--- src/rtl/i2s_frame_sequencer.sv ---
//==============================================================================
// Module   : i2s_frame_sequencer
// Purpose  : Per-frame gain/saturate controller between I2S rx and tx ports,
//            sharing one registered multiplier between left and right channels.
// Revision : 1.0 - initial release
//==============================================================================
`default_nettype none

module i2s_frame_sequencer #(
    parameter int D_WIDTH    = 24,
    parameter int GAIN_WIDTH = 9,
    parameter int FRAC_BITS  = 8
) (
    input  logic                  mclk,
    input  logic                  reset,
    input  logic                  ws,
    input  logic [D_WIDTH-1:0]    l_data_rx,
    input  logic [D_WIDTH-1:0]    r_data_rx,
    input  logic [GAIN_WIDTH-1:0] gain,
    input  logic                  bypass,
    input  logic                  mute,
    input  logic                  clr_flags,
    output logic [D_WIDTH-1:0]    l_data_tx,
    output logic [D_WIDTH-1:0]    r_data_tx,
    output logic                  frame_done,
    output logic                  busy,
    output logic                  clip,
    output logic                  overrun
);

    localparam int c_PW = D_WIDTH + GAIN_WIDTH + 1;
    localparam logic [D_WIDTH-1:0] c_SAT_MAX = {1'b0, {(D_WIDTH-1){1'b1}}};
    localparam logic [D_WIDTH-1:0] c_SAT_MIN = {1'b1, {(D_WIDTH-1){1'b0}}};

    typedef enum logic [2:0] {
        S_IDLE   = 3'd0,
        S_CAP    = 3'd1,
        S_MUL_L  = 3'd2,
        S_MUL_R  = 3'd3,
        S_SAT    = 3'd4,
        S_COMMIT = 3'd5
    } state_t;

    state_t r_state;
    state_t w_next;

    logic                   r_ws_d;
    logic [D_WIDTH-1:0]     r_cap_l;
    logic [D_WIDTH-1:0]     r_cap_r;
    logic [GAIN_WIDTH-1:0]  r_gain;
    logic                   r_bypass;
    logic                   r_mute;
    logic [D_WIDTH-1:0]     r_mul_op;
    logic signed [c_PW-1:0] r_prod;
    logic [D_WIDTH-1:0]     r_hold_l;
    logic                   r_clip_l;

    logic                   w_edge;
    logic signed [c_PW-1:0] w_op_ext;
    logic signed [c_PW-1:0] w_gain_ext;
    logic signed [c_PW-1:0] w_product;
    logic signed [c_PW-1:0] w_shift;
    logic                   w_ovf_hi;
    logic                   w_ovf_lo;
    logic                   w_clamp;
    logic [D_WIDTH-1:0]     w_sat;
    logic                   w_commit;
    logic                   w_clip_set;
    logic                   w_ovr_set;

    assign w_edge = r_ws_d & ~ws;
    assign busy   = (r_state != S_IDLE);

    // Gain is unsigned, so it is zero-extended; the low c_PW bits of the
    // full-width product are the exact signed result.
    assign w_op_ext   = {{(c_PW-D_WIDTH){r_mul_op[D_WIDTH-1]}}, r_mul_op};
    assign w_gain_ext = {{(c_PW-GAIN_WIDTH){1'b0}}, r_gain};
    assign w_product  = w_op_ext * w_gain_ext;

    assign w_shift  = r_prod >>> FRAC_BITS;
    assign w_ovf_hi = ~w_shift[c_PW-1] &  (|w_shift[c_PW-2:D_WIDTH-1]);
    assign w_ovf_lo =  w_shift[c_PW-1] & ~(&w_shift[c_PW-2:D_WIDTH-1]);
    assign w_clamp  = w_ovf_hi | w_ovf_lo;
    assign w_sat    = w_ovf_hi ? c_SAT_MAX :
                      w_ovf_lo ? c_SAT_MIN : w_shift[D_WIDTH-1:0];

    assign w_commit   = (r_state == S_COMMIT);
    assign w_clip_set = w_commit & ~r_mute & ~r_bypass & (r_clip_l | w_clamp);
    assign w_ovr_set  = w_edge & (r_state != S_IDLE);

    always_ff @(posedge mclk) begin
        if (reset) begin
            r_state <= S_IDLE;
        end else begin
            r_state <= w_next;
        end
    end

    always_comb begin
        w_next = r_state;
        case (r_state)
            S_IDLE:   if (w_edge) w_next = S_CAP;
            S_CAP:    w_next = S_MUL_L;
            S_MUL_L:  w_next = S_MUL_R;
            S_MUL_R:  w_next = S_SAT;
            S_SAT:    w_next = S_COMMIT;
            S_COMMIT: w_next = S_IDLE;
            default:  w_next = S_IDLE;
        endcase
    end

    always_ff @(posedge mclk) begin
        if (reset) begin
            r_ws_d     <= 1'b0;
            r_cap_l    <= '0;
            r_cap_r    <= '0;
            r_gain     <= '0;
            r_bypass   <= 1'b0;
            r_mute     <= 1'b0;
            r_mul_op   <= '0;
            r_prod     <= '0;
            r_hold_l   <= '0;
            r_clip_l   <= 1'b0;
            l_data_tx  <= '0;
            r_data_tx  <= '0;
            frame_done <= 1'b0;
            clip       <= 1'b0;
            overrun    <= 1'b0;
        end else begin
            r_ws_d     <= ws;
            frame_done <= w_commit;
            clip       <= w_clip_set | (clip & ~clr_flags);
            overrun    <= w_ovr_set | (overrun & ~clr_flags);

            case (r_state)
                S_CAP: begin
                    r_cap_l  <= l_data_rx;
                    r_cap_r  <= r_data_rx;
                    r_gain   <= gain;
                    r_bypass <= bypass;
                    r_mute   <= mute;
                end
                S_MUL_L: begin
                    r_mul_op <= r_cap_l;
                end
                S_MUL_R: begin
                    r_prod   <= w_product;
                    r_mul_op <= r_cap_r;
                end
                S_SAT: begin
                    r_prod   <= w_product;
                    r_hold_l <= w_sat;
                    r_clip_l <= w_clamp;
                end
                S_COMMIT: begin
                    // Mute outranks bypass; both skip the multiplier result.
                    if (r_mute) begin
                        l_data_tx <= '0;
                        r_data_tx <= '0;
                    end else if (r_bypass) begin
                        l_data_tx <= r_cap_l;
                        r_data_tx <= r_cap_r;
                    end else begin
                        l_data_tx <= r_hold_l;
                        r_data_tx <= w_sat;
                    end
                end
                default: begin
                end
            endcase
        end
    end

endmodule

`default_nettype wire

--- config.mk ---
export PLATFORM = asap7
export DESIGN_NAME = i2s_frame_sequencer
export DESIGN_NICKNAME = d
export VERILOG_FILES = /design/src/rtl/i2s_frame_sequencer.sv
export SDC_FILE = /design/constraint.sdc
export NUM_CORES = 1
export LEC_CHECK = 0
export BUFFER_PORTS_ARGS = -buffer_cell BUFx4_ASAP7_75t_R
export CAP_MARGIN = 20
export CORE_UTILIZATION = 53
export CORNER = TC
export DETAILED_ROUTE_END_ITERATION = 6
export GPL_ROUTABILITY_DRIVEN = 0
export GPL_TIMING_DRIVEN = 0
export PLACE_DENSITY = 0.73
export SLEW_MARGIN = 30
export SYNTH_ARGS = -nofsm -noshare
export SYNTH_HDL_FRONTEND = slang
export SYNTH_SLANG_ARGS = --single-unit
--- constraint.sdc ---
# times in ps, capacitances in fF
create_clock -name mclk -period 1060 [get_ports mclk]
set_input_delay 106 -clock mclk [delete_from_list [all_inputs] [get_ports mclk]]
set_output_delay 106 -clock mclk [all_outputs]
set_load 1 [all_outputs]
--- asap7_excerpts/config.mk ---
# Excerpt of asap7/config.mk
# The design's config.mk overrides what is set with ?=.
export DONT_USE_CELLS          = *x1p*_ASAP7* *xp*_ASAP7*
export DONT_USE_CELLS          += SDF* ICG*
export PLACE_DENSITY ?= 0.60
export MIN_ROUTING_LAYER       ?= M2
export MIN_CLK_ROUTING_LAYER   ?= M4
export MAX_ROUTING_LAYER       ?= M7
--- asap7_excerpts/tech.lef ---
# Excerpt of asap7/lef/asap7_tech_1x_201209.lef
LAYER M2
  TYPE ROUTING ;
  DIRECTION HORIZONTAL ;
  WIDTH 0.018 ;
  PITCH 0.045 0.036 ;
END M2
LAYER M3
  TYPE ROUTING ;
  DIRECTION VERTICAL ;
  PITCH 0.036 ;
  WIDTH 0.018 ;
END M3
LAYER M4
  TYPE ROUTING ;
  DIRECTION HORIZONTAL ;
  PITCH 0.048 ;
  WIDTH 0.024 ;
END M4
LAYER M5
  TYPE ROUTING ;
  DIRECTION VERTICAL ;
  PITCH 0.048 ;
  WIDTH 0.024 ;
END M5
LAYER M6
  TYPE ROUTING ;
  DIRECTION HORIZONTAL ;
  PITCH 0.064 ;
  WIDTH 0.032 ;
END M6
LAYER M7
  TYPE ROUTING ;
  DIRECTION VERTICAL ;
  PITCH 0.064 ;
  WIDTH 0.032 ;
  TYPE ROUTING ;
  DIRECTION VERTICAL ;
END M7
# Excerpt of asap7/lef/asap7sc7p5t_28_R_1x_220121a.lef
SITE asap7sc7p5t
  CLASS CORE ;
  SIZE 0.054 BY 0.270 ;
END asap7sc7p5t
--- asap7_excerpts/setRC.tcl ---
# Excerpt of asap7/setRC.tcl
# kohm/um and fF/um, for estimates until the routed wires are extracted.
set_layer_rc -layer M2 -resistance 4.62311E-02 -capacitance 1.84542E-01
set_layer_rc -layer M3 -resistance 3.63251E-02 -capacitance 1.53955E-01
set_layer_rc -layer M4 -resistance 2.03083E-02 -capacitance 1.89434E-01
set_layer_rc -layer M5 -resistance 1.93005E-02 -capacitance 1.71593E-01
set_layer_rc -layer M6 -resistance 1.18619E-02 -capacitance 1.76146E-01
set_layer_rc -layer M7 -resistance 1.25311E-02 -capacitance 1.47030E-01
set_wire_rc -signal -resistance 3.23151E-02 -capacitance 1.73323E-01
set_wire_rc -clock -resistance 5.13971E-02 -capacitance 1.44549E-01
--- asap7_excerpts/cells.lib ---
/* An excerpt, not the whole library; the values are those that the flow read. Cells: for some kinds
   of gate, the type with the most total area after synthesis (run 1). Some cells of the worst setup
   path after layout (run 1) are included. Some of that path's arcs have their delay table, in full.
   Where several tables fit an arc's edges, the slowest sets its delay; tables that set no delay on
   this path are left out. Further tables are examples, with their first few index points only. All
   files have the units and conditions of the first. Everything else is left out. */
/* asap7/lib/NLDM/asap7sc7p5t_OA_RVT_TT_nldm_211120.lib.gz */
library (asap7sc7p5t_OA_RVT_TT_nldm_211120) {
  delay_model : table_lookup;
  capacitive_load_unit (1,ff);
  leakage_power_unit : "1pW";
  time_unit : "1ps";
  voltage_unit : "1V";
  nom_temperature : 25;
  nom_voltage : 0.7;
  operating_conditions (PVT_0P7V_25C) {
    process : 1;
    temperature : 25;
    voltage : 0.7;
  }
  lu_table_template (delay_template_7x7_x1) {
    variable_1 : input_net_transition;
    variable_2 : total_output_net_capacitance;
  }
  cell (OA211x2_ASAP7_75t_R) {
    area : 0.11664;
    leakage_power () {
      value : 158.446;
    }
    pin (Y) {
      direction : output;
      function : "(A1 * B * C) + (A2 * B * C)";
      timing () {
        related_pin : "A1";
        timing_sense : positive_unate;
        timing_type : combinational;
        cell_rise (delay_template_7x7_x1) {
          index_1 ("5, 10, 20, 40, 80, 160, 320");
          index_2 ("1.44, 2.88, 5.76, 11.52, 23.04, 46.08, 92.16");
          values ( \
            "26.0492, 30.1948, 37.1163, 49.3414, 72.4842, 118.121, 209.116", \
            "27.4444, 31.5952, 38.5085, 50.7298, 73.8825, 119.529, 210.524", \
            "30.5091, 34.6449, 41.5378, 53.7815, 76.9395, 122.585, 213.587", \
            "36.2462, 40.3988, 47.3054, 59.5607, 82.7075, 128.369, 219.378", \
            "44.6327, 48.8613, 55.8159, 68.2865, 91.5128, 137.177, 228.186", \
            "55.7245, 60.074, 67.189, 79.3784, 102.921, 148.786, 239.724", \
            "69.3454, 74.2282, 81.7586, 94.1657, 117.352, 162.999, 254.447" \
          );
        }
      }
    }
    pin (A1) {
      direction : input;
      capacitance : 0.488092;
      rise_capacitance : 0.483123;
      fall_capacitance : 0.488092;
    }
    pin (A2) {
      direction : input;
      capacitance : 0.516908;
      rise_capacitance : 0.516651;
      fall_capacitance : 0.516908;
    }
    pin (B) {
      direction : input;
      capacitance : 0.393812;
      rise_capacitance : 0.393812;
      fall_capacitance : 0.387549;
    }
    pin (C) {
      direction : input;
      capacitance : 0.404454;
      rise_capacitance : 0.404454;
      fall_capacitance : 0.395856;
    }
  }
}
/* asap7/lib/NLDM/asap7sc7p5t_SEQ_RVT_TT_nldm_220123.lib */
library (asap7sc7p5t_SEQ_RVT_TT_nldm_220123) {
  power_lut_template (passive_power_template_7x1) {
    variable_1 : input_transition_time;
  }
  cell (DFFHQNx1_ASAP7_75t_R) {
    area : 0.2916;
    leakage_power () {
      value : 229.737;
    }
    pin (QN) {
      direction : output;
      function : "IQN";
    }
    pin (CLK) {
      direction : input;
      capacitance : 0.474736;
      rise_capacitance : 0.474467;
      fall_capacitance : 0.474736;
      internal_power () {
        when : "(!D * !QN)";
        fall_power (passive_power_template_7x1) {
          index_1 ("5, 10, 20");
          values ( \
            "0.573837, 0.570405, 0.564506" \
          );
        }
      }
    }
    pin (D) {
      direction : input;
      capacitance : 0.558822;
      rise_capacitance : 0.558822;
      fall_capacitance : 0.555706;
    }
    ff (IQN,IQNN) {
      clocked_on : "CLK";
      next_state : "!D";
    }
  }
}
/* asap7/lib/NLDM/asap7sc7p5t_SIMPLE_RVT_TT_nldm_211120.lib.gz */
library (asap7sc7p5t_SIMPLE_RVT_TT_nldm_211120) {
  lu_table_template (delay_template_7x7_x1) {
    variable_1 : input_net_transition;
    variable_2 : total_output_net_capacitance;
  }
  power_lut_template (power_template_7x7_x1) {
    variable_1 : input_transition_time;
    variable_2 : total_output_net_capacitance;
  }
  cell (FAx1_ASAP7_75t_R) {
    area : 0.20412;
    leakage_power () {
      value : 212.189;
    }
    pin (CON) {
      direction : output;
      function : "(!A * !B) + (!A * !CI) + (!B * !CI)";
      timing () {
        related_pin : "B";
        timing_sense : negative_unate;
        timing_type : combinational;
        when : "(!A * CI)";
        cell_rise (delay_template_7x7_x1) {
          index_1 ("5, 10, 20, 40, 80, 160, 320");
          index_2 ("0.72, 1.44, 2.88, 5.76, 11.52, 23.04, 46.08");
          values ( \
            "20.7294, 26.5292, 37.8687, 60.2859, 104.902, 193.974, 371.953", \
            "22.0323, 27.8644, 39.2851, 61.7625, 106.419, 195.523, 373.518", \
            "25.1712, 31.0582, 42.4856, 65.0766, 109.92, 198.8, 376.758", \
            "31.3969, 37.3889, 48.8179, 71.462, 115.987, 204.983, 383.017", \
            "40.8673, 48.7859, 62.1696, 84.9943, 129.449, 218.753, 396.811", \
            "53.9354, 64.2032, 82.0379, 110.416, 156.685, 245.6, 424.186", \
            "71.8345, 85.1595, 108.977, 146.849, 206.758, 299.772, 477.498" \
          );
        }
      }
      internal_power () {
        related_pin : "CI";
        when : "(!A * B)";
        rise_power (power_template_7x7_x1) {
          index_1 ("5, 10");
          index_2 ("0.72, 1.44");
          values ( \
            "0.210659, 0.211477", \
            "0.209169, 0.209889" \
          );
        }
      }
    }
    pin (SN) {
      direction : output;
      function : "(A * B * !CI) + (A * !B * CI) + (!A * B * CI) + (!A * !B * !CI)";
    }
    pin (A) {
      direction : input;
      capacitance : 1.82696;
      rise_capacitance : 1.82329;
      fall_capacitance : 1.82696;
    }
    pin (B) {
      direction : input;
      capacitance : 1.99671;
      rise_capacitance : 1.99586;
      fall_capacitance : 1.99671;
    }
    pin (CI) {
      direction : input;
      capacitance : 1.49446;
      rise_capacitance : 1.4923;
      fall_capacitance : 1.49446;
    }
  }
  cell (NOR2x1_ASAP7_75t_R) {
    area : 0.08748;
    leakage_power () {
      value : 82.0628;
    }
    pin (Y) {
      direction : output;
      function : "(!A * !B)";
    }
    pin (A) {
      direction : input;
      capacitance : 1.00136;
      rise_capacitance : 0.963743;
      fall_capacitance : 1.00136;
    }
    pin (B) {
      direction : input;
      capacitance : 1.01718;
      rise_capacitance : 1.01718;
      fall_capacitance : 1.01471;
    }
  }
  cell (XNOR2x2_ASAP7_75t_R) {
    area : 0.16038;
    pin (Y) {
      direction : output;
      function : "(A * B) + (!A * !B)";
      timing () {
        related_pin : "A";
        timing_sense : negative_unate;
        timing_type : combinational;
        when : "!B";
        cell_fall (delay_template_7x7_x1) {
          index_1 ("5, 10, 20, 40, 80, 160, 320");
          index_2 ("1.44, 2.88, 5.76, 11.52, 23.04, 46.08, 92.16");
          values ( \
            "33.7579, 37.3899, 43.3129, 53.5728, 72.7378, 110.312, 185.249", \
            "35.4331, 39.0641, 44.9863, 55.2455, 74.4097, 111.992, 186.924", \
            "38.5392, 42.1549, 48.0828, 58.3498, 77.499, 115.112, 190.009", \
            "43.2003, 46.8208, 52.7563, 63.0091, 82.1655, 119.729, 194.633", \
            "49.7252, 53.332, 59.2533, 69.5114, 88.6644, 126.248, 201.152", \
            "58.8622, 62.4794, 68.371, 78.6378, 97.7908, 135.354, 210.265", \
            "71.2935, 74.9309, 80.8722, 91.1712, 110.349, 147.915, 223.079" \
          );
        }
      }
    }
    pin (A) {
      direction : input;
      capacitance : 0.972655;
      rise_capacitance : 0.968393;
      fall_capacitance : 0.972655;
    }
    pin (B) {
      direction : input;
      capacitance : 0.940348;
      rise_capacitance : 0.940348;
      fall_capacitance : 0.83577;
    }
  }
}
== Cells and area after synthesis (run 1), for the excerpt's cell types ==
Cells by type
  DFFHQNx1: number 189, area 55.112 µm²
  FAx1: number 163, area 33.272 µm²
  OA211x2: number 182, area 21.228 µm²
  NOR2x1: number 231, area 20.208 µm²
  XNOR2x2: number 56, area 8.981 µm²
  types not in the excerpt (33): number 1161, area 95.368 µm²
  all cells: number 1982, area 234.169 µm²

== Worst setup path after layout (run 1), arc by arc ==
Loads are pin plus wire capacitance. Wire resistance can move a delay away from a plain table lookup.
Launch
  kind: register -> register
  launch clock arrival: 88.2 ps
Arcs
  DFFHQNx1: pins CLK -> QN, edge in and out rise -> rise, wire delay to the input 0.0 ps, input transition 19.2 ps, fanout 7, output load 5.23 fF, cell delay 74.9 ps
  BUFx2: pins A -> Y, edge in and out rise -> rise, wire delay to the input 0.4 ps, input transition 58.5 ps, fanout 10, output load 13.36 fF, cell delay 52.3 ps
  XNOR2x2: pins A -> Y, edge in and out rise -> fall, wire delay to the input 9.2 ps, input transition 72.8 ps, fanout 2, output load 1.70 fF, cell delay 49.2 ps
  XOR2x2: pins B -> Y, edge in and out fall -> rise, wire delay to the input 0.1 ps, input transition 13.8 ps, fanout 1, output load 1.02 fF, cell delay 34.4 ps
  AND2x2: pins B -> Y, edge in and out rise -> rise, wire delay to the input 0.2 ps, input transition 11.5 ps, fanout 5, output load 10.30 fF, cell delay 40.1 ps
  FAx1: pins B -> SN, edge in and out rise -> rise, wire delay to the input 0.7 ps, input transition 52.3 ps, fanout 7, output load 6.49 fF, cell delay 148.6 ps
  FAx1: pins CI -> SN, edge in and out rise -> fall, wire delay to the input 0.5 ps, input transition 196.0 ps, fanout 1, output load 2.15 fF, cell delay 111.9 ps
  FAx1: pins B -> CON, edge in and out fall -> rise, wire delay to the input 0.2 ps, input transition 83.8 ps, fanout 1, output load 0.87 fF, cell delay 43.1 ps
  FAx1: pins CON -> SN, edge in and out rise -> fall, wire delay to the input 0.0 ps, input transition 51.7 ps, fanout 1, output load 0.75 fF, cell delay 20.1 ps
  INVx1: pins A -> Y, edge in and out fall -> rise, wire delay to the input 0.0 ps, input transition 33.6 ps, fanout 1, output load 2.10 fF, cell delay 22.1 ps
  FAx1: pins A -> SN, edge in and out rise -> fall, wire delay to the input 0.2 ps, input transition 27.0 ps, fanout 3, output load 3.55 fF, cell delay 96.9 ps
  XOR2x2: pins B -> Y, edge in and out fall -> rise, wire delay to the input 0.2 ps, input transition 113.7 ps, fanout 2, output load 2.18 fF, cell delay 58.9 ps
  AND2x2: pins B -> Y, edge in and out rise -> rise, wire delay to the input 0.1 ps, input transition 18.1 ps, fanout 2, output load 2.55 fF, cell delay 26.2 ps
  NAND2x1: pins B -> Y, edge in and out rise -> fall, wire delay to the input 0.1 ps, input transition 16.8 ps, fanout 2, output load 1.84 fF, cell delay 13.4 ps
  INVx1: pins A -> Y, edge in and out fall -> rise, wire delay to the input 0.1 ps, input transition 16.7 ps, fanout 1, output load 1.03 fF, cell delay 12.1 ps
  NAND2x1: pins B -> Y, edge in and out rise -> fall, wire delay to the input 0.0 ps, input transition 13.8 ps, fanout 2, output load 1.86 fF, cell delay 12.6 ps
  INVx1: pins A -> Y, edge in and out fall -> rise, wire delay to the input 0.1 ps, input transition 17.5 ps, fanout 1, output load 0.72 fF, cell delay 10.9 ps
  AND4x1: pins A -> Y, edge in and out rise -> rise, wire delay to the input 0.1 ps, input transition 11.7 ps, fanout 2, output load 1.88 fF, cell delay 34.2 ps
  OA211x2: pins A1 -> Y, edge in and out rise -> rise, wire delay to the input 0.2 ps, input transition 25.0 ps, fanout 1, output load 0.64 fF, cell delay 29.6 ps
  AO221x1: pins C -> Y, edge in and out rise -> rise, wire delay to the input 0.1 ps, input transition 10.8 ps, fanout 1, output load 0.61 fF, cell delay 19.3 ps
End of the path
  arrival time: 1011.6 ps
  data required time: 1133.2 ps
  slack: 121.6 ps

==> results of run 1 <==
-- synthesized netlist by cell type, types with 33 or more instances --
cell	count
XOR2x2_ASAP7_75t_R	39
NOR2x1_ASAP7_75t_R	231
OR2x2_ASAP7_75t_R	110
XNOR2x2_ASAP7_75t_R	56
INVx1_ASAP7_75t_R	366
OAI21x1_ASAP7_75t_R	33
BUFx2_ASAP7_75t_R	135
OA211x2_ASAP7_75t_R	182
DFFHQNx1_ASAP7_75t_R	189
FAx1_ASAP7_75t_R	163
AO21x1_ASAP7_75t_R	114
NAND2x1_ASAP7_75t_R	131
MAJx2_ASAP7_75t_R	43
-- where the power goes --
part | leakage, nW | switching (mW) | internal, mW
clock network | 8.46 | 0.0901 | 0.0965
logic | 220 | 0.0747 | 0.0475
registers | 41.6 | 0.00953 | 0.226
-- cells by family after synthesis --
logic type | after synthesis
xor+xnor | 101
compound gates | 419
flops | 189
fa+ha+maj | 206
buf+inv | 506
simple gates | 561
-- layout make-up --
cell class,instances,share of cell area
Buffer,139,0.0403
Clock buffer,20,0.0173
Clock inverter,12,0.0101
Inverter,367,0.0625
Multi-Input combinational cell,1287,0.593
Sequential cell,189,0.214
Tap cell,154,0.0175
Timing Repair Buffer,114,0.0452
-- flip-flops by register name, summed over array words and instances, names as in the netlist --
register    flops
clip            1
r_hold_l       24
r_prod         26
r_data_tx      24
r_cap_l        24
overrun         1
frame_done      1
l_data_tx      24
r_clip_l        1
r_bypass        1
r_ws_d          1
r_mul_op       24
r_cap_r        24
r_state         3
r_mute          1
r_gain          9
-- routing by layer --
metal / global-route usage / up-vias / part of all wire
M7: 0 / - / 0
M6: 0 / 0 / 0.00018
M5: 0.0195 / 4 / 0.021
M4: 0.0244 / 103 / 0.10
M3: 0.276 / 1077 / 0.52
M2: 0.292 / 9508 / 0.36
M1: - / 6172 / -
-- how the worst min path moves through the flow --
stage / endpoint / slack [ps] / cells after the start
detailed placement: r_clip_l / 58 / 1
finish: r_ws_d / 49 / 2
global route: r_ws_d / 44 / 2
global placement: r_clip_l / 57 / 1
CTS: r_ws_d / 47 / 2
floorplan: r_clip_l / 56 / 1
-- worst max-delay path, stage by stage, from the launching register on --
cell and delay (ps):
DFFHQNx1_ASAP7_75t_R 75, BUFx2_ASAP7_75t_R 52, XNOR2x2_ASAP7_75t_R 49, XOR2x2_ASAP7_75t_R 34, AND2x2_ASAP7_75t_R 40, FAx1_ASAP7_75t_R 149, FAx1_ASAP7_75t_R 112, FAx1_ASAP7_75t_R 63
INVx1_ASAP7_75t_R 22, FAx1_ASAP7_75t_R 97, XOR2x2_ASAP7_75t_R 59, AND2x2_ASAP7_75t_R 26, NAND2x1_ASAP7_75t_R 13, INVx1_ASAP7_75t_R 12, NAND2x1_ASAP7_75t_R 13, INVx1_ASAP7_75t_R 11
AND4x1_ASAP7_75t_R 34, OA211x2_ASAP7_75t_R 30, AO221x1_ASAP7_75t_R 19
-- metrics by stage --
step,util,cells
5_1_grt,0.591,2282
3_5_place_dp,0.575,2250
2_1_floorplan,-,1982
3_3_place_gp,0.575,2250
4_1_cts,0.591,2282
6_report,0.591,2282
==> out/results.ini, run 1 <==
[run_status]
outcome = completed

[clock_tree]
cts_max_path_buffers = 2
cts_hold_repair.buffers = 0
htree_num_levels = 4
insertion_delay_ps = 89
clkSlewWorstSetupHoldPaths_ps = 19
cts.sink_count = 189
tritoncts = done
post-cts-setup-buffers = 0
cts-buffers-inserted = 17
gates_resized_cts_repair = 0
clockRootBuffer = BUFx4_ASAP7_75t_R

[min_path]
worstHoldStart = ws
timing.hold.worst.class = in -> reg

[layout]
final_layout_size_suffix_gt1_frac = 0.367
register_area_um2 = 55.1
stdcell_area_um2 = 257
most_common_cell_after_layout_fill_and_taps_aside = INVx1_ASAP7_75t_R
finalNetCount = 2341
layout-area-overhead-vs-synth_pct = 9.89
multiInputGateArea_um2 = 153
layout_common_cells = INVx1_ASAP7_75t_R, NOR2x1_ASAP7_75t_R, DFFHQNx1_ASAP7_75t_R, OA211x2_ASAP7_75t_R, FAx1_ASAP7_75t_R
fillers = 2291
final_antenna_diode_count = 0

[setup_path]
timing.rr.start = r_gain[1]
worst_setup_path_end_kind = flop
endpoint = r_prod[32]
r2r_end = r_prod[32]
start_kind = flop
criticalPathCategory = reg -> reg
crit_required_ps = 1133
worst_r2r_path_depth = 18
reg2reg_slack_ps = 122
timing.critical_path.fanout_max = 10
critPathLaunch = r_gain[1]
cp.arrival_ps = 1012

[logic_synthesis]
postSynthCellCount = 1982
synth_compound_gate_area_share = 0.202
netlist.top_cell.by_area = DFFHQNx1_ASAP7_75t_R
post_synth_main_area_contributors = DFFHQNx1_ASAP7_75t_R, FAx1_ASAP7_75t_R, OA211x2_ASAP7_75t_R
syn_area_um2 = 234
synth.ff_latch_count = 189
post_synth_xor_area_fraction = 0.0695
main_combinational_cell_family_by_area_after_synthesis = simple AND/OR/NAND/NOR gates
yosys.area_share.simple = 0.213
synth.net_count = 2208
async_flop_share = 0
synth_cell_type_count = 38
synth_warnings = 1
yosys.area.top_type_share = 0.235
synth_sequential_area_ratio = 0.235
ys.flop_type = DFFHQNx1_ASAP7_75t_R
synthAdderAreaFrac = 0.166
syn_area_per_cell_um2 = 0.118

[sta]
finalCritPeriodShare = 0.885
timing.final.ws_setup_ps = 122
maxClockFrequency_mhz = 1070
max-slew-margin-rel = 0.370
worstMarginPinSlew_ps = 202
skew_ps = 8.03
hold_ws_ps = 49.4
final.min_clock_period_ps = 938
hold_viol = 0
setup_violations = 0
maxSlewViolCount = 0
finalSetupTns_ps = 0
grt_setup_unrepaired = no

[detailed_routing]
wl_per_cell_um = 2.41
finalWirelength_mm = 5.51
first_drt_pass_iteration_count = 6
initialDrtViolationCount = 514
ant_nets = 0
detail_route.vias_per_cell = 7.39
via_count = 16900
wirelength_m2_mm = 1.97
wl_m3_mm = 2.87
dr_wl_m4_um = 558
drc_errors = 0

[floorplanning]
fp.coreArea_um2 = 436
dieArea_um2 = 530
num_rows = 77
initial_core_util = 0.538
design.portCount = 115
fp.dieW_um = 23.0
vert_die_dim_um = 23.0

[run]
timing.max_cap.violations = 0

[placement]
dpl-instance-area_um2 = 250
dp_hpwl_mm = 4.61
port-buffer-count = 114
place_worst_setup_slack_ps = 131

[global_routing]
global_route_wire_length_before_repair_mm = 8.50
grt_max_degree = 19
remaining_global_route_overflow = 0
grt_usage = 0.126
first_global_vias = 15700

[pwr]
power.static_leakage_nw = 270
totalPowerFinal_mw = 0.544
vdd_drop_max_mv = 1.19
power_density_mw_per_mm2 = 2110

Note: power is estimated with default switching activity, not from simulation.
==> run 2: changes to the inputs <==
--- a/config.mk
+++ b/config.mk
@@ -12,6 +12,7 @@
 export DETAILED_ROUTE_END_ITERATION = 6
 export GPL_ROUTABILITY_DRIVEN = 0
 export GPL_TIMING_DRIVEN = 0
+export MAX_ROUTING_LAYER = M5
 export PLACE_DENSITY = 0.73
 export SLEW_MARGIN = 30
 export SYNTH_ARGS = -nofsm -noshare
==> constraint.sdc (replaced) <==
# times in ps, capacitances in fF
create_clock -name mclk -period 990 [get_ports mclk]
set_input_delay 99 -clock mclk [delete_from_list [all_inputs] [get_ports mclk]]
set_output_delay 99 -clock mclk [all_outputs]
set_load 1 [all_outputs]
==> run 2 against run 1 <==
Flip-flop and latch count is the same. Critical endpoint unchanged. Clock power grew 7%. Core utilization unchanged. Cell area did not move. Non-clock buffer count stayed put. Clock skew up 0.73 ps. Fmax is essentially flat. Die area did not move. Combinational power increased by 7%. Critical path depth did not move. Count of clock-buffer cells in the layout stayed put. Largest cell class unchanged.
==> out/results.ini, run 2 (synthesized netlist as in run 1, its figures left out) <==
[sta]
max-slew-margin-rel = 0.375  ; +0.00509
skew_ps = 8.75  ; +0.726 ps
finalCritPeriodShare = 0.947  ; +0.0617
maxClockFrequency_mhz = 1070  ; about the same
finalSetupTns_ps = 0  ; unchanged
hold_viol = 0  ; unchanged
worstMarginPinSlew_ps = 200  ; -1.63 ps
maxSlewViolCount = 0  ; unchanged
final.min_clock_period_ps = 938  ; -0.894 ps
setup_violations = 0  ; unchanged
grt_setup_unrepaired = no

[min_path]
timing.hold.worst.class = in -> reg

[layout]
layout_common_cells = INVx1_ASAP7_75t_R, NOR2x1_ASAP7_75t_R, DFFHQNx1_ASAP7_75t_R, OA211x2_ASAP7_75t_R, FAx1_ASAP7_75t_R
layout-area-overhead-vs-synth_pct = 9.89  ; unchanged
final_layout_size_suffix_gt1_frac = 0.367  ; unchanged
flip_flop_count_of_the_largest_register_after_layout = 26  ; unchanged
fillers = 2291  ; unchanged
most_common_cell_after_layout_fill_and_taps_aside = INVx1_ASAP7_75t_R
final_antenna_diode_count = 0  ; unchanged
finalNetCount = 2341  ; unchanged
multiInputGateArea_um2 = 153  ; unchanged
most_flop_heavy_register = r_prod
stdcell_area_um2 = 257  ; unchanged
register_area_um2 = 55.1  ; unchanged

[clock_tree]
gates_resized_cts_repair = 0  ; unchanged
htree_num_levels = 4  ; unchanged
cts-buffers-inserted = 17  ; unchanged
insertion_delay_ps = 90  ; about the same
cts.sink_count = 189  ; unchanged
clockRootBuffer = BUFx4_ASAP7_75t_R
tritoncts = done
post-cts-setup-buffers = 0  ; unchanged
clkSlewWorstSetupHoldPaths_ps = 20  ; about the same
cts_hold_repair.buffers = 0  ; unchanged
cts_max_path_buffers = 2  ; unchanged

[placement]
dp_hpwl_mm = 4.61  ; unchanged
dpl-instance-area_um2 = 250  ; unchanged
port-buffer-count = 114  ; unchanged

[detailed_routing]
drc_errors = 0  ; unchanged
wl_per_cell_um = 2.41  ; about the same
first_drt_pass_iteration_count = 4  ; -2
detail_route.vias_per_cell = 7.36  ; -0.44%
initialDrtViolationCount = 521  ; +1.4%
finalWirelength_mm = 5.51  ; about the same
ant_nets = 0  ; unchanged
via_count = 16800  ; -0.44%

[pwr]
vdd_drop_max_mv = 1.27  ; +7.2%
power.static_leakage_nw = 270  ; unchanged
power_density_mw_per_mm2 = 2260  ; +7.0%

[setup_path]
cp.arrival_ps = 1011  ; about the same
start_kind = flop
worst_setup_path_end_kind = flop
crit_required_ps = 1064  ; -69 ps
timing.critical_path.fanout_max = 10  ; unchanged
criticalPathCategory = reg -> reg

[global_routing]
grt_usage = 0.165  ; +0.0385
remaining_global_route_overflow = 0  ; unchanged
first_global_vias = 15700  ; -0.28%
grt_max_degree = 19  ; unchanged
global_route_wire_length_before_repair_mm = 8.51  ; +0.12%

[floorplanning]
fp.coreArea_um2 = 436  ; unchanged
initial_core_util = 0.538  ; unchanged
num_rows = 77  ; unchanged
fp.dieW_um = 23.0  ; unchanged
dieArea_um2 = 530  ; unchanged
design.portCount = 115  ; unchanged
vert_die_dim_um = 23.0  ; unchanged

[run]
timing.max_cap.violations = 0  ; unchanged

[run_status]
outcome = completed

## run 2: cell counts in the layout (fill, tap and decap cells not counted)
No cell type changed its count.
## run 2: critical path: stages (launching register included)
cell,delay [ps]
DFFHQNx1_ASAP7_75t_R,75
BUFx2_ASAP7_75t_R,52
XNOR2x2_ASAP7_75t_R,49
XOR2x2_ASAP7_75t_R,35
AND2x2_ASAP7_75t_R,40
FAx1_ASAP7_75t_R,148
FAx1_ASAP7_75t_R,112
FAx1_ASAP7_75t_R,65
INVx1_ASAP7_75t_R,22
FAx1_ASAP7_75t_R,95
XOR2x2_ASAP7_75t_R,59
AND2x2_ASAP7_75t_R,26
NAND2x1_ASAP7_75t_R,14
INVx1_ASAP7_75t_R,12
NAND2x1_ASAP7_75t_R,13
INVx1_ASAP7_75t_R,11
AND4x1_ASAP7_75t_R,34
OA211x2_ASAP7_75t_R,29
AO221x1_ASAP7_75t_R,19
## run 2: stage by stage
| stage | utilization | instances | power, mW | hold slack [ps] | setup WS [ps] |
|---|---|---|---|---|---|
| global placement | 0.575 | 2250 | 0.389 | 57.4 | 67.2 |
| CTS | 0.591 | 2282 | 0.582 | 40.0 | 56.2 |
| global route | 0.591 | 2282 | 0.595 | 37.0 | 3.79 |
| finish | 0.591 | 2282 | 0.582 | 43.2 | 52.5 |
| floorplan | - | 1982 | 0.363 | 55.6 | 140 |
| detailed placement | 0.575 | 2250 | 0.390 | 57.8 | 61.4 |
## run 2: report_power, final
part           internal (mW)  switching [mW]  total [mW]
registers              0.241          0.0102       0.252
logic                 0.0509          0.0799       0.131
clock network          0.103          0.0963       0.200
## run 2: final cells by class
type	count	share of cell area
clock buffer	20	0.0173
buffer	139	0.0403
sequential	189	0.214
multi-input combinational	1287	0.593
inverter	367	0.0625
clock inverter	12	0.0101
tap	154	0.0175
timing repair buffer	114	0.0452
## run 2: path summary, 6_finish.rpt
kind | start | to | slack [ps] | cells past startpoint
max | r_gain[1] | r_prod[32] | 52 | 18
min | clr_flags | clip | 43 | 3
max reg2reg | r_gain[1] | r_prod[32] | 52 | 18
min reg2reg | r_clip_l | r_clip_l | 59 | 1
## run 2: metal layers
layer	GRT usage	wire length, um	vias to the layer above
M1	-	-	6172
M2	0.293	1990	9457
M3	0.276	2860	1049
M4	0.0241	543	111
M5	0.0194	123	0
M6	-	0	0
M7	-	0	-
==> run 3: changes to the inputs <==
--- a/config.mk
+++ b/config.mk
@@ -7,13 +7,15 @@
 export LEC_CHECK = 0
 export BUFFER_PORTS_ARGS = -buffer_cell BUFx4_ASAP7_75t_R
 export CAP_MARGIN = 20
-export CORE_UTILIZATION = 53
+export CELL_PAD_IN_SITES_DETAIL_PLACEMENT = 0
+export CELL_PAD_IN_SITES_GLOBAL_PLACEMENT = 1
+export CORE_UTILIZATION = 44
 export CORNER = TC
 export DETAILED_ROUTE_END_ITERATION = 6
 export GPL_ROUTABILITY_DRIVEN = 0
 export GPL_TIMING_DRIVEN = 0
 export MAX_ROUTING_LAYER = M5
-export PLACE_DENSITY = 0.73
+export PLACE_DENSITY_LB_ADDON = 0.1
 export SLEW_MARGIN = 30
 export SYNTH_ARGS = -nofsm -noshare
 export SYNTH_HDL_FRONTEND = slang
==> constraint.sdc (replaced) <==
# times in ps, capacitances in fF
create_clock -name mclk -period 800 [get_ports mclk]
set_input_delay 160 -clock mclk [delete_from_list [all_inputs] [get_ports mclk]]
set_output_delay 160 -clock mclk [all_outputs]
set_load 1 [all_outputs]
==> run 3 against run 2 <==
Worst hold slack better by 17 ps. Cell count up 5.6%. Critical path depth up 4. Sequential power up 24%. Non-clock buffer count up 111. Cell area up 5.9%. Global-route usage down 1.4 points. First-iteration DRC count down 29%. Via count up 1.3%. Routed wire length up 8.7%. Sequential share of layout area down 1.2 points. Combinational power up 44%. Critical endpoint is now r_prod[27]. Largest power group unchanged.
==> out/results.ini, run 3 (synthesized netlist as in run 1, its figures left out) <==
[floorplanning]
design.portCount = 115  ; unchanged
initial_core_util = 0.444  ; -0.0940
fp.dieW_um = 25.1  ; +8.9%
dieArea_um2 = 628  ; +19%
num_rows = 85  ; +10%
vert_die_dim_um = 25.1  ; +8.9%
fp.coreArea_um2 = 528  ; +21%

[sta]
skew_ps = 9.08  ; +0.331 ps
finalSetupTns_ps = 0  ; unchanged
finalCritPeriodShare = 0.987  ; +0.0397
setup_violations = 0  ; unchanged
maxSlewViolCount = 0  ; unchanged
grt_setup_unrepaired = yes
hold_ws_ps = 60.2  ; +17.0 ps
worstMarginPinSlew_ps = 200  ; +0.526 ps
max-slew-margin-rel = 0.374  ; -0.00164
final.min_clock_period_ps = 789  ; -148 ps
maxClockFrequency_mhz = 1270  ; +19%
hold_viol = 0  ; unchanged

[layout]
layout_common_cells = INVx1_ASAP7_75t_R, NOR2x1_ASAP7_75t_R, DFFHQNx1_ASAP7_75t_R, OA211x2_ASAP7_75t_R, FAx1_ASAP7_75t_R
finalNetCount = 2452  ; +4.7%
final_layout_size_suffix_gt1_frac = 0.405  ; +0.0381
instances_no_fill = 2409  ; +5.6%
most_common_cell_after_layout_fill_and_taps_aside = INVx1_ASAP7_75t_R
layout-area-overhead-vs-synth_pct = 16.4
post-route-util = 0.516  ; -0.0746
flip_flop_count_of_the_largest_register_after_layout = 26  ; unchanged
most_flop_heavy_register = r_prod
final_antenna_diode_count = 0  ; unchanged

[setup_path]
worst_setup_path_end_kind = flop
r2r_end = r_prod[27]
critPathLaunch = r_mul_op[8]
worst_r2r_path_depth = 22  ; +4
crit_required_ps = 872  ; -192 ps
timing.critical_path.fanout_max = 10  ; unchanged
worst_path_largest_cell_delay_ps = 59  ; -89 ps
cp.arrival_ps = 862  ; -150 ps
critical-path-top-delay-family = adder cells
cp_cell_sequence = BUFx2, NOR2x1, FAx1, INVx1, FAx1, INVx1, FAx1, INVx1, FAx1, INVx1, FAx1, BUFx3, XOR2x2, NAND2x1, OR3x1, OA22x2, OA211x2, OA21x2, OA211x2, OA21x2, XNOR2x1, OA211x2
crit_slowest_cell = FAx1_ASAP7_75t_R
criticalPathCategory = reg -> reg
reg2reg_slack_ps = 11  ; -42 ps
timing.rr.start = r_mul_op[8]
crit_buf_inv = 6  ; +2
start_kind = flop
most_repeated_library_cell_on_the_critical_path = FAx1_ASAP7_75t_R

[min_path]
holdPathStages = 1  ; -2
timing.hold.worst.class = reg -> reg
timing.hold.worst_endpoint = r_clip_l
worstHoldStart = r_clip_l

[pwr]
power_density_mw_per_mm2 = 2920  ; +29%
power.static_leakage_nw = 304  ; +13%
vdd_drop_max_mv = 1.81  ; +42%
totalPowerFinal_mw = 0.795  ; +36%

[detailed_routing]
ant_nets = 0  ; unchanged
first_drt_pass_iteration_count = 4  ; unchanged
via_count = 17000  ; +1.3%
drc_errors = 0  ; unchanged
wl_per_cell_um = 2.49  ; +2.9%
finalWirelength_mm = 5.99  ; +8.7%
initialDrtViolationCount = 371  ; -29%
detail_route.vias_per_cell = 7.06  ; -4.1%

[clock_tree]
htree_num_levels = 4  ; unchanged
tritoncts = done
clkSlewWorstSetupHoldPaths_ps = 15  ; -5 ps
cts-buffers-inserted = 17  ; unchanged
clockRootBuffer = BUFx8_ASAP7_75t_R
insertion_delay_ps = 83  ; -7 ps
cts_hold_repair.buffers = 0  ; unchanged
cts_max_path_buffers = 2  ; unchanged
cts.sink_count = 189  ; unchanged

[global_routing]
grt_max_degree = 20  ; +1
grt_usage = 0.151  ; -0.0140
first_global_vias = 15800  ; +0.57%
global_route_wire_length_before_repair_mm = 8.93  ; +5.0%
remaining_global_route_overflow = 0  ; unchanged

[placement]
dpl.cell_count = 2266  ; +0.71%
port-buffer-count = 114  ; unchanged
dp_hpwl_mm = 4.91  ; +6.5%

[run_status]
outcome = completed

[run]
timing.max_cap.violations = 0  ; unchanged

[run 3: metal layers]
layer,wire length [um],global-route usage,up-vias
M7,0,-,-
M6,0,-,0
M5,104,0.0182,0
M4,356,0.0144,97
M3,3170,0.256,718
M2,2360,0.269,9790
M1,-,-,6394
[run 3: worst register-to-register path, stage by stage, from the launching register on]
cell and delay (ps):
DFFHQNx1_ASAP7_75t_R 59, BUFx2_ASAP7_75t_R 47, NOR2x1_ASAP7_75t_R 35, FAx1_ASAP7_75t_R 45
INVx1_ASAP7_75t_R 20, FAx1_ASAP7_75t_R 42, INVx1_ASAP7_75t_R 19, FAx1_ASAP7_75t_R 45
INVx1_ASAP7_75t_R 20, FAx1_ASAP7_75t_R 40, INVx1_ASAP7_75t_R 18, FAx1_ASAP7_75t_R 59
BUFx3_ASAP7_75t_R 25, XOR2x2_ASAP7_75t_R 38, NAND2x1_ASAP7_75t_R 16, OR3x1_ASAP7_75t_R 34
OA22x2_ASAP7_75t_R 28, OA211x2_ASAP7_75t_R 40, OA21x2_ASAP7_75t_R 29, OA211x2_ASAP7_75t_R 39
OA21x2_ASAP7_75t_R 30, XNOR2x1_ASAP7_75t_R 22, OA211x2_ASAP7_75t_R 32
[run 3: how the worst max path moves through the flow]
stage	to	slack [ps]	depth (start not counted)
2_1_floorplan	r_prod[32]	-1	18
3_3_place_gp	r_prod[28]	-76	24
3_5_place_dp	r_prod[33]	-83	23
4_1_cts	r_prod[31]	0.06	22
5_1_grt	r_prod[31]	-15	21
6_report	r_prod[27]	11	22
[run 3: area by class of cell]
cell class                 instances  area (um^2)
buffer                           138         12.8
clock buffer                      18         5.38
clock inverter                    14         2.76
fill                            2893          255
inverter                         367         16.1
multi-input combinational       1287          154
sequential                       189         55.1
tap                              170         4.96
timing repair buffer             226         21.8
[run 3: repair_timing]
action,in CTS,in global routing
pin swaps,37,83
resized for setup,49,46
setup buffers,46,63
setup endpoints to repair,19,10
gates cloned,0,3
[run 3: metrics by stage]
step           setup WS [ps]  cell area [um^2]
2_1_floorplan          -1.40               235
3_3_place_gp           -75.7               251
3_5_place_dp           -82.7               251
4_1_cts               0.0560               265
5_1_grt                -15.1               273
6_report                10.7               273
[run 3: where the power goes]
part           internal, mW  leakage [nW]  switching, mW  total [mW]
clock network         0.157          10.8          0.136       0.293
registers             0.301          41.7         0.0118       0.313
logic                0.0825           251          0.107       0.189
total                 0.540           304          0.254       0.795
